## src/rtl/fp_addsub_result_stage_if.sv

```systemverilog
// Handshake bundle between the FP add/sub unit, the result stage and its consumer.
// The result stage connects through the slave modport; the driver side
// (adder plus consumer) uses the master modport.
interface fp_addsub_result_stage_if #(
  parameter int CNT_W = 8
);
  // producer side
  logic             in_valid;
  logic             in_ready;
  logic [31:0]      in_result;
  logic             in_vout;
  logic [2:0]       in_opcode;
  // consumer side
  logic             out_valid;
  logic             out_ready;
  logic [31:0]      out_result;
  logic             out_vout;
  logic [2:0]       out_opcode;
  logic [2:0]       out_class;
  // status / debug
  logic             sticky_exc;
  logic             clr_sticky;
  logic [CNT_W-1:0] ovf_count;

  modport slave (
    input  in_valid, in_result, in_vout, in_opcode, out_ready, clr_sticky,
    output in_ready, out_valid, out_result, out_vout, out_opcode, out_class,
           sticky_exc, ovf_count
  );

  modport master (
    output in_valid, in_result, in_vout, in_opcode, out_ready, clr_sticky,
    input  in_ready, out_valid, out_result, out_vout, out_opcode, out_class,
           sticky_exc, ovf_count
  );
endinterface

```

## src/rtl/fp_addsub_result_stage.sv

```systemverilog
// Registered result stage behind the combinational FP add/sub unit.
// Classifies each accepted result, buffers it in a first-word-fall-through
// FIFO and keeps a sticky exception flag plus a saturating overflow counter.
// Optional build macro FP_RES_FLUSH_DENORM_EN: flush denormal results to
// signed zero at push and flag them as exceptions.
module fp_addsub_result_stage #(
  parameter int DEPTH = 4,
  parameter int CNT_W = 8
) (
  input logic clk,
  input logic rst_n,
  fp_addsub_result_stage_if.slave bus
);

  localparam int PTR_W = (DEPTH > 1) ? $clog2(DEPTH) : 1;
  localparam logic [PTR_W:0]   FULL_COUNT = (PTR_W + 1)'(DEPTH);
  localparam logic [CNT_W-1:0] OVF_MAX    = '1;

  localparam logic [2:0] CLS_ZERO   = 3'd0;
  localparam logic [2:0] CLS_DENORM = 3'd1;
  localparam logic [2:0] CLS_NORMAL = 3'd2;
  localparam logic [2:0] CLS_INF    = 3'd3;
  localparam logic [2:0] CLS_NAN    = 3'd4;

  typedef struct packed {
    logic [31:0] result;
    logic        vout;
    logic [2:0]  opcode;
    logic [2:0]  cls;
  } entry_t;

  entry_t           entry_reg [DEPTH];
  logic [PTR_W-1:0] wr_ptr_reg;
  logic [PTR_W-1:0] rd_ptr_reg;
  logic [PTR_W:0]   count_reg;
  logic             sticky_reg;
  logic             sticky_next;
  logic [CNT_W-1:0] ovf_reg;
  logic [CNT_W-1:0] ovf_next;

  entry_t           entry_in;
  entry_t           head;
  logic             exc_in;
  logic             push;
  logic             pop;
  logic             not_empty;
  logic [7:0]       exp_in;
  logic [22:0]      man_in;

  assign not_empty = (count_reg != '0);
  // Acceptance looks at occupancy only, so a full FIFO refuses a push even
  // when the consumer pops in the same cycle.
  assign push      = bus.in_valid && (count_reg != FULL_COUNT);
  assign pop       = bus.out_ready && not_empty;

  assign exp_in = bus.in_result[30:23];
  assign man_in = bus.in_result[22:0];

  // Classify the incoming word and decide whether it raises the exception flag
  always_comb begin
    entry_in.result = bus.in_result;
    entry_in.vout   = bus.in_vout;
    entry_in.opcode = bus.in_opcode;
    entry_in.cls    = CLS_NORMAL;
    exc_in          = bus.in_vout;
    if (exp_in == 8'd0) begin
      if (man_in == '0) begin
        entry_in.cls = CLS_ZERO;
      end else begin
`ifdef FP_RES_FLUSH_DENORM_EN
        entry_in.result = {bus.in_result[31], 31'b0};
        entry_in.cls    = CLS_ZERO;
        exc_in          = 1'b1;
`else
        entry_in.cls    = CLS_DENORM;
`endif
      end
    end else if (exp_in == 8'hFF) begin
      entry_in.cls = (man_in == '0) ? CLS_INF : CLS_NAN;
      exc_in       = 1'b1;
    end
  end

  // Storage array: written at the tail, never reset (outputs are gated instead)
  always_ff @(posedge clk) begin
    if (push) begin
      entry_reg[wr_ptr_reg] <= entry_in;
    end
  end

  // Pointers and occupancy; pointers wrap naturally since DEPTH is a power of two
  always_ff @(posedge clk or negedge rst_n) begin
    if (!rst_n) begin
      wr_ptr_reg <= '0;
      rd_ptr_reg <= '0;
      count_reg  <= '0;
    end else begin
      if (push) wr_ptr_reg <= wr_ptr_reg + 1'b1;
      if (pop)  rd_ptr_reg <= rd_ptr_reg + 1'b1;
      if (push && !pop)      count_reg <= count_reg + 1'b1;
      else if (pop && !push) count_reg <= count_reg - 1'b1;
    end
  end

  // Sticky flag and overflow counter: a set in the same cycle as a clear wins
  always_comb begin
    sticky_next = sticky_reg;
    ovf_next    = ovf_reg;
    if (bus.clr_sticky) begin
      sticky_next = 1'b0;
      ovf_next    = '0;
    end
    if (push && exc_in) begin
      sticky_next = 1'b1;
    end
    if (push && bus.in_vout) begin
      if (bus.clr_sticky)        ovf_next = CNT_W'(1);
      else if (ovf_reg != OVF_MAX) ovf_next = ovf_reg + 1'b1;
    end
  end

  // Status registers
  always_ff @(posedge clk or negedge rst_n) begin
    if (!rst_n) begin
      sticky_reg <= 1'b0;
      ovf_reg    <= '0;
    end else begin
      sticky_reg <= sticky_next;
      ovf_reg    <= ovf_next;
    end
  end

  // Head entry falls through from the array; forced to zero while empty
  always_comb begin
    head = '0;
    if (not_empty) head = entry_reg[rd_ptr_reg];
  end

  assign bus.in_ready   = (count_reg != FULL_COUNT);
  assign bus.out_valid  = not_empty;
  assign bus.out_result = head.result;
  assign bus.out_vout   = head.vout;
  assign bus.out_opcode = head.opcode;
  assign bus.out_class  = head.cls;
  assign bus.sticky_exc = sticky_reg;
  assign bus.ovf_count  = ovf_reg;

endmodule

```

## src/flat_wrapper.sv

```systemverilog
// flat-port wrapper written by rule: the top's interface ports become plain ports
module fp_addsub_result_stage_flat 
#(
  parameter int DEPTH = 4,
  parameter int CNT_W = 8
)
  (clk, rst_n, bus_in_valid, bus_in_result, bus_in_vout, bus_in_opcode, bus_out_ready, bus_clr_sticky, bus_in_ready, bus_out_valid, bus_out_result, bus_out_vout, bus_out_opcode, bus_out_class, bus_sticky_exc, bus_ovf_count);
  fp_addsub_result_stage_if #(.CNT_W(CNT_W)) bus_i ();
  input logic clk;
  input logic rst_n;
  input wire logic [$bits(bus_i.in_valid)-1:0] bus_in_valid;
  input wire logic [$bits(bus_i.in_result)-1:0] bus_in_result;
  input wire logic [$bits(bus_i.in_vout)-1:0] bus_in_vout;
  input wire logic [$bits(bus_i.in_opcode)-1:0] bus_in_opcode;
  input wire logic [$bits(bus_i.out_ready)-1:0] bus_out_ready;
  input wire logic [$bits(bus_i.clr_sticky)-1:0] bus_clr_sticky;
  output wire logic [$bits(bus_i.in_ready)-1:0] bus_in_ready;
  output wire logic [$bits(bus_i.out_valid)-1:0] bus_out_valid;
  output wire logic [$bits(bus_i.out_result)-1:0] bus_out_result;
  output wire logic [$bits(bus_i.out_vout)-1:0] bus_out_vout;
  output wire logic [$bits(bus_i.out_opcode)-1:0] bus_out_opcode;
  output wire logic [$bits(bus_i.out_class)-1:0] bus_out_class;
  output wire logic [$bits(bus_i.sticky_exc)-1:0] bus_sticky_exc;
  output wire logic [$bits(bus_i.ovf_count)-1:0] bus_ovf_count;
  assign bus_i.in_valid = bus_in_valid;
  assign bus_i.in_result = bus_in_result;
  assign bus_i.in_vout = bus_in_vout;
  assign bus_i.in_opcode = bus_in_opcode;
  assign bus_i.out_ready = bus_out_ready;
  assign bus_i.clr_sticky = bus_clr_sticky;
  assign bus_in_ready = bus_i.in_ready;
  assign bus_out_valid = bus_i.out_valid;
  assign bus_out_result = bus_i.out_result;
  assign bus_out_vout = bus_i.out_vout;
  assign bus_out_opcode = bus_i.out_opcode;
  assign bus_out_class = bus_i.out_class;
  assign bus_sticky_exc = bus_i.sticky_exc;
  assign bus_ovf_count = bus_i.ovf_count;
  fp_addsub_result_stage #(.DEPTH(DEPTH), .CNT_W(CNT_W)) u_core (.clk(clk), .rst_n(rst_n), .bus(bus_i));
endmodule
```

## config.mk

```make
export PLATFORM = ihp-sg13g2
export DESIGN_NAME = fp_addsub_result_stage_flat
export DESIGN_NICKNAME = d
export VERILOG_FILES = /design/src/rtl/fp_addsub_result_stage_if.sv /design/src/rtl/fp_addsub_result_stage.sv /design/src/flat_wrapper.sv
export SDC_FILE = /design/constraint.sdc
export NUM_CORES = 1
export LEC_CHECK = 0
export BUFFER_PORTS_ARGS = -buffer_cell sg13g2_buf_4
export CORE_ASPECT_RATIO = 1.25
export CORE_MARGIN = 30
export CORE_UTILIZATION = 35
export CTS_BUF_LIST = sg13g2_buf_4 sg13g2_buf_8
export DETAILED_ROUTE_END_ITERATION = 7
export GPL_ROUTABILITY_DRIVEN = 0
export PLACE_DENSITY = 0.59
export SKIP_LAST_GASP = 1
export SLEW_MARGIN = 20
export SYNTH_ARGS = -nofsm -noshare
export SYNTH_HDL_FRONTEND = slang
export SYNTH_SLANG_ARGS = --single-unit
export TNS_END_PERCENT = 10
```

## constraint.sdc

```tcl
create_clock -name clk -period 2.05 [get_ports clk]
set_input_delay 0.205 -clock clk [delete_from_list [all_inputs] [get_ports clk]]
set_output_delay 0.205 -clock clk [all_outputs]
set_load 0.02 [all_outputs]
```

==> results of run 1 <==
## routing by layer
metal   share of wire, %  track usage, %  up-vias  routed length (um)
Metal1                 -               -     2674                   -
Metal2                55            13.1     2226               14800
Metal3                45            8.50       17               12100
Metal4              0.33               0        0                  89
Metal5                 0               0        -                   0
## worst max-delay path by stage
| stage | from | endpoint | slack, ns | cells past startpoint |
|---|---|---|---|---|
| 6_report | u_core.rd_ptr_reg[0] | bus_out_result[4] | 0.33 | 5 |
| 5_1_grt | u_core.rd_ptr_reg[0] | bus_out_result[4] | 0.21 | 5 |
| 4_1_cts | u_core.rd_ptr_reg[0] | bus_out_result[1] | 0.26 | 5 |
| 3_5_place_dp | u_core.count_reg[0] | u_core.entry_reg[3][14] | 0.45 | 6 |
| 3_3_place_gp | u_core.count_reg[0] | u_core.entry_reg[3][14] | 0.47 | 6 |
| 2_1_floorplan | u_core.count_reg[0] | u_core.entry_reg[0][6] | 0.88 | 7 |
## power groups by stage
| stage | clock (W) | sequential (W) | combinational [W] |
|---|---|---|---|
| floorplan | 0 | 0.00707 | 0.00352 |
| global placement | 0 | 0.00734 | 0.00496 |
| detailed placement | 0 | 0.00736 | 0.00497 |
| CTS | 0.00283 | 0.00732 | 0.00501 |
| global route | 0.00298 | 0.00744 | 0.00530 |
| finish | 0.00279 | 0.00729 | 0.00486 |
## placed cells by master (no fill, tap or decap), types with 6 or more instances in the layout
| cell | instances |
|---|---|
| dfrbpq_1 | 172 |
| tiehi | 156 |
| mux2_1 | 145 |
| buf_4 | 91 |
| buf_8 | 51 |
| buf_1 | 40 |
| mux4_1 | 39 |
| and2_1 | 39 |
| inv_1 | 24 |
| nand2_1 | 17 |
| o21ai_1 | 15 |
| buf_2 | 12 |
| a21oi_1 | 11 |
| nor2_1 | 9 |
| nor3_1 | 9 |
| nand4_1 | 7 |
| nor2b_1 | 7 |
| nor4_1 | 7 |
| nand3_1 | 6 |
| xnor2_1 | 6 |
## cell usage after synthesis
library cell / n / area, um^2
o21ai_1: 15 / 136
a21o_1: 1 / 12.7
buf_1: 14 / 102
a21oi_2: 1 / 14.5
nand2_1: 17 / 123
inv_1: 12 / 65.3
nand4_1: 7 / 76.2
nor3_1: 9 / 81.6
tiehi: 1 / 7.26
nor4_1: 7 / 76.2
nand3_1: 6 / 54.4
buf_2: 13 / 118
and4_1: 2 / 29.0
and2_1: 39 / 354
nor3_2: 2 / 32.7
nor2b_1: 7 / 63.5
nor2_2: 1 / 10.9
mux4_1: 39 / 1490
buf_8: 5 / 118
nand3b_1: 2 / 25.4
mux2_1: 145 / 2630
xnor2_1: 6 / 87.1
a21oi_1: 11 / 99.8
nor2_1: 9 / 65.3
a22oi_1: 2 / 21.7
buf_4: 10 / 145
and3_1: 2 / 25.4
nand2b_1: 2 / 18.1
dfrbpq_1: 172 / 8430
## worst max-delay path: cells and delay by family (launching register included)
family,cells,cell delay (ns)
buffers and inverters,3,0.51
flip-flops,1,0.38
multiplexers,1,0.25
AND/OR/NAND/NOR,1,0.08
## logic make-up (layout without fill, tap and decap cells)
group | Yosys count | in the layout
AO/OA/AOI/OAI | 30 | 30
AND/OR/NAND/NOR | 112 | 112
XOR/XNOR | 6 | 6
multiplexers | 184 | 184
buffers and inverters | 54 | 218
other | 1 | 156
flip-flops | 172 | 172
## layout make-up
cell class / count / area, um^2 / share of cell area (%)
multi-input combinational: 332 / 5520 / 30.5
tie: 156 / 1130 / 6.24
clock inverter: 12 / 65.3 / 0.360
clock buffer: 49 / 1160 / 6.37
sequential: 172 / 8430 / 46.5
inverter: 12 / 65.3 / 0.360
timing repair buffer: 145 / 1770 / 9.74
## per-stage QoR
| step | hold slack (ns) | total power (W) |
|---|---|---|
| 6_report | 0.0525 | 0.0149 |
| 2_1_floorplan | 0.262 | 0.0106 |
| 5_1_grt | 0.0270 | 0.0157 |
| 3_5_place_dp | 0.277 | 0.0123 |
| 4_1_cts | 0.0276 | 0.0152 |
| 3_3_place_gp | 0.273 | 0.0123 |
==> results.tsv, run 1 <==
metric	value	unit
run_status	finished with violations	
violations	fanout limit	
critPathSlowestCell	dfrbpq_1	
rrSetupSlack	0.48	ns
power.internal	0.0114	W
final_antenna_net_count	0	
yosysUniqueCellTypes	29	
pwr-share-clk	18.6	%
combPwrFrac	32.5	%
via_count	4917	
crit_required	1.85	ns
cts_buffer_depth	3	
route.detailed.wl_per_inst	30.7	um
path_clk_slew	0.03	ns
rr_worst_depth	6	
cap_viol_max_count	0	
path_cells	buf_2 > buf_4 > mux4_1 > and2_1 > buf_4	
num_rows	60	
dp.final_hpwl	20100	um
grt_overflow_total	0	
initial_core_util	35.3	%
fill_cells	2412	
finalSetupViolCount	0	
switching_share	23.4	%
die_x	242	um
clock_sinks	172	
avgSynthCellArea	26.0	um^2
grt_start_max_net_pins	17	
drive_gt1_share	18.0	%
drt_pre_antenna_iters	4	
fanout_violations	1	
fin_area	0.0181	mm^2
skew	0.00670	ns
coreArea	0.0412	mm^2
synth_warnings	1	
worstSkewPairLatency	0.31	ns
worstPathMaxFanout	7	
hp-class	in2reg	
slew_headroom	86.8	%
critical_path_arrival	1.52	ns
htreeDepth	5	
synth-compound-area-share	1.96	%
fmaxAchievable	0.580	GHz
io_buffers	90	
netlist_area	0.0145	mm^2
synth_xor_area_share	0.600	%
numCtsBuffers	49	
layout.cells.non_filler	878	
synthCells	559	
drt_iter0_markers	157	
dp.cells	817	
cts_tree	done	
ir_worst_vdd	11200	uV
period_needed	1.72	ns
cts_setup_buffers	0	
r2r-end	u_core.entry_reg[3][38]	
hold_viol_final	0	
hold_depth	2	
synth-seq-cells	172	
chipHeight	288	um
hp-start	bus_clr_sticky	
place_ws	0.454	ns
n_tap_cell	0	
grt_usage	5.28	%
grt_pass1_wl	40900	um
finalSetupTns	0	ns
seq_area_frac_synth	58.1	%
synthMuxAreaShare	28.4	%
antenna_found_initial	0	
worstMarginPinSlew	0.330	ns
n_antenna_cell	0	
syn_to_final_growth	25.0	%
via_per_inst	5.60	
synth_simple_gate_area_share	7.14	%
slew_violations	0	
crit_top_cell	buf_4	
r2r-start	u_core.count_reg[0]	
endpoint_kind	output port	
wirelength	27000	um
cts_root_buf	buf_8	
fin_nets	909	
drc	0	
final.period_utilization	84.0	%
cts_resized	0	
fin_util	44.1	%
max_stage_delay	0.38	ns
ioPinCount	91	
pwr-share-seq	48.8	%
synth_comb_area_leader	multiplexers	
hold_path_end	u_core.bus.ovf_count[7]	
first_global_vias	5575	
place_area	0.0169	mm^2
switching_power	0.00349	W
worst-setup-path-type	reg2out	
powerDensity	823	mW/mm^2
postCtsHoldBufs	0	
grt_setup_unrepaired	no	
dieArea	0.0696	mm^2
setup.worst_path.start_class	register	
p_leak	1560	nW
largest_register_ffs	156	
fin_ws	0.327	ns
No activity file was read; power rests on OpenSTA's default activity.
==> inputs of run 2 (changes only) <==
--- a/config.mk
+++ b/config.mk
@@ -5,6 +5,7 @@
 export SDC_FILE = /design/constraint.sdc
 export NUM_CORES = 1
 export LEC_CHECK = 0
+export ABC_AREA = 1
 export BUFFER_PORTS_ARGS = -buffer_cell sg13g2_buf_4
 export CORE_ASPECT_RATIO = 1.25
 export CORE_MARGIN = 30
@@ -12,7 +13,7 @@
 export CTS_BUF_LIST = sg13g2_buf_4 sg13g2_buf_8
 export DETAILED_ROUTE_END_ITERATION = 7
 export GPL_ROUTABILITY_DRIVEN = 0
-export PLACE_DENSITY = 0.59
+export PLACE_DENSITY = 0.61
 export SKIP_LAST_GASP = 1
 export SLEW_MARGIN = 20
 export SYNTH_ARGS = -nofsm -noshare
==> constraint.sdc (replaced) <==
create_clock -name clk -period 1.5 [get_ports clk]
set_input_delay 0.15 -clock clk [delete_from_list [all_inputs] [get_ports clk]]
set_output_delay 0.15 -clock clk [all_outputs]
set_load 0.02 [all_outputs]
==> run 2 against run 1 <==
Against the previous run: the flow still finishes with violations (fanout limit); synthesized cell count increased by 76%; clock skew decreased by 0.0019 ns; largest cell class unchanged; area after synthesis grew 11%; critical endpoint is now u_core.entry_reg[3][15].
==> results.tsv, run 2 <==
metric	value	unit
skew	0.00484	ns
power.internal	0.0147	W
multiInputGateArea	0.00601	mm^2
period_needed	1.41	ns
critical_path.top_delay_family	buffers and inverters	
synth_area_leaders	dfrbpq_1, a21oi_1, nor2_1	
rrSetupSlack	0.09	ns
seq_area	0.00843	mm^2
r2r-end	u_core.entry_reg[3][15]	
drt_iter0_markers	304	
critical_path_arrival	1.59	ns
cap_viol_max_count	0	
grt_usage	5.62	%
syn_to_final_growth	24.9	%
worst-setup-path-type	reg2reg	
layout.cells.non_filler	1368	
pwr-share-seq	46.3	%
synth_area_leader_cell	dfrbpq_1	
drt_pre_antenna_iters	4	
synth_warnings	1	
drc	0	
via_per_inst	5.25	
numCtsBuffers	49	
fanout_violations	1	
p_leak	1700	nW
crit_required	1.68	ns
powerDensity	1030	mW/mm^2
hold_path_end	u_core.entry_reg[2][4]	
clock_sinks	172	
hold_depth	3	
dp.cells	1286	
dieArea	0.0754	mm^2
max_stage_delay	0.22	ns
slew_headroom	91.0	%
grt_start_max_net_pins	17	
cts_buffer_depth	3	
fmaxAchievable	0.711	GHz
final_cell_mix	dfrbpq_1, tiehi, nor2_1	
pwr-share-clk	18.3	%
largest_register_ffs	156	
netlist_area	0.0161	mm^2
switching_power	0.00605	W
hp-class	in2reg	
synth_common_cells	dfrbpq_1, a21oi_1, nor2_1	
setup.worst_path.start_class	register	
final.period_utilization	93.8	%
wirelength	31700	um
synth_ff_type	dfrbpq_1	
worstMarginPinSlew	0.226	ns
worstSkewPairLatency	0.31	ns
fin_nets	1399	
seq_area_frac_synth	52.5	%
num_rows	63	
ioPinCount	91	
grt_pass1_wl	48800	um
synth_most_common_cell	dfrbpq_1	
rr_worst_depth	10	
hold_viol_final	0	
n_tap_cell	0	
htreeDepth	5	
avgSynthCellArea	16.3	um^2
antenna_found_initial	0	
finalSetupTns	0	ns
cts_tree	done	
switching_share	29.1	%
fill_cells	2827	
violations	fanout limit	
finalSetupViolCount	0	
initial_core_util	35.3	%
io_buffers	90	
grt_setup_unrepaired	yes	
crit_cells	10	
cts_root_buf	buf_8	
yosysUniqueCellTypes	26	
synth-seq-cells	172	
route.detailed.wl_per_inst	23.2	um
synthCells	986	
via_count	7181	
critPathSlowestCell	dfrbpq_1	
r2r-start	u_core.count_reg[0]	
chipHeight	300	um
grt_overflow_total	0	
n_antenna_cell	0	
dp.final_hpwl	24800	um
drive_gt1_share	20.2	%
coreArea	0.0455	mm^2
worstPathMaxFanout	8	
path_cells	nor2_2 > buf_1 > a21oi_2 > nand2_2 > nor2_2 > buf_8 > buf_8 > buf_2 > nor2_1 > a21oi_2	
mostFrequentLayoutCell	dfrbpq_1	
final_antenna_net_count	0	
synth_top_cell_area_share	52.5	%
hp-start	bus_in_opcode[1]	
combPwrFrac	35.3	%
path_clk_slew	0.03	ns
slew_violations	0	
endpoint_kind	register	
ir_worst_vdd	16800	uV
run_status	finished with violations	
first_global_vias	7458	
crit_buf_inv	4	
die_x	252	um
run 2: cell families (layout without fill, tap and decap cells):
group / count (synthesis) / after routing / synth area share (%)
XOR/XNOR: 6 / 6 / 0.542
other: 1 / 156 / 0.0452
AO/OA/AOI/OAI: 282 / 282 / 18.0
buffers and inverters: 159 / 386 / 10.4
AND/OR/NAND/NOR: 366 / 366 / 18.6
flip-flops: 172 / 172 / 52.5
run 2: power by group through the flow:
stage / combinational, W / sequential [W] / clock, W
final: 0.00733 / 0.00962 / 0.00381
after global routing: 0.00821 / 0.00977 / 0.00407
after CTS: 0.00733 / 0.00963 / 0.00388
after detailed placement: 0.00724 / 0.00967 / 0
after global placement: 0.00713 / 0.00964 / 0
after floorplan: 0.00483 / 0.00946 / 0
run 2: cell type report:
type,instances,share of cell area [%]
timing repair buffer,232,13.7
inverter,93,2.59
sequential,172,42.0
clock buffer,49,5.76
multi-input combinational,654,30.0
tie,156,5.64
clock inverter,12,0.326
run 2: through the flow:
step	hold WS, ns	utilization [%]	total power (W)	instance area, um^2	setup WS, ns
after floorplan	0.206	-	0.0143	17200	0.467
after global routing	0.000442	44.1	0.0220	20100	-0.0425
after CTS	0.000124	43.6	0.0208	19800	-0.0658
final	0.0178	44.1	0.0208	20100	0.0932
after detailed placement	0.286	40.4	0.0169	18400	0.160
after global placement	0.284	40.4	0.0168	18400	0.187
run 2: worst max-delay path by stage:
stage	slack, ns	end	startpoint
2_1_floorplan	0.47	bus_out_result[21]	u_core.count_reg[0]
3_3_place_gp	0.19	u_core.entry_reg[0][11]	u_core.count_reg[0]
3_5_place_dp	0.16	u_core.entry_reg[0][11]	u_core.count_reg[0]
4_1_cts	-0.07	bus_out_result[26]	u_core.rd_ptr_reg[0]
5_1_grt	-0.04	bus_out_class[2]	u_core.count_reg[0]
6_report	0.09	u_core.entry_reg[3][15]	u_core.count_reg[0]
run 2: worst register-to-register path: stages (launching register included):
cell and delay, ns:
dfrbpq_1 0.22, nor2_2 0.08, buf_1 0.09, a21oi_2 0.13, nand2_2 0.11, nor2_2 0.18
buf_8 0.14, buf_8 0.08, buf_2 0.13, nor2_1 0.06, a21oi_2 0.06
run 2: what timing repair did:
item	CTS	global route
setup buffers	0	1
pin swaps	0	2
setup endpoints to repair	35	39
hold endpoints to repair	12	9
resized for setup	9	27
hold buffers	11	9
run 2: layer usage:
| metal | track usage, % | up-vias | routed length (um) |
|---|---|---|---|
| Metal4 | 0 | 0 | 238 |
| Metal5 | 0 | - | 0 |
| Metal3 | 9.44 | 60 | 14600 |
| Metal2 | 13.4 | 3175 | 16800 |
| Metal1 | - | 3946 | - |
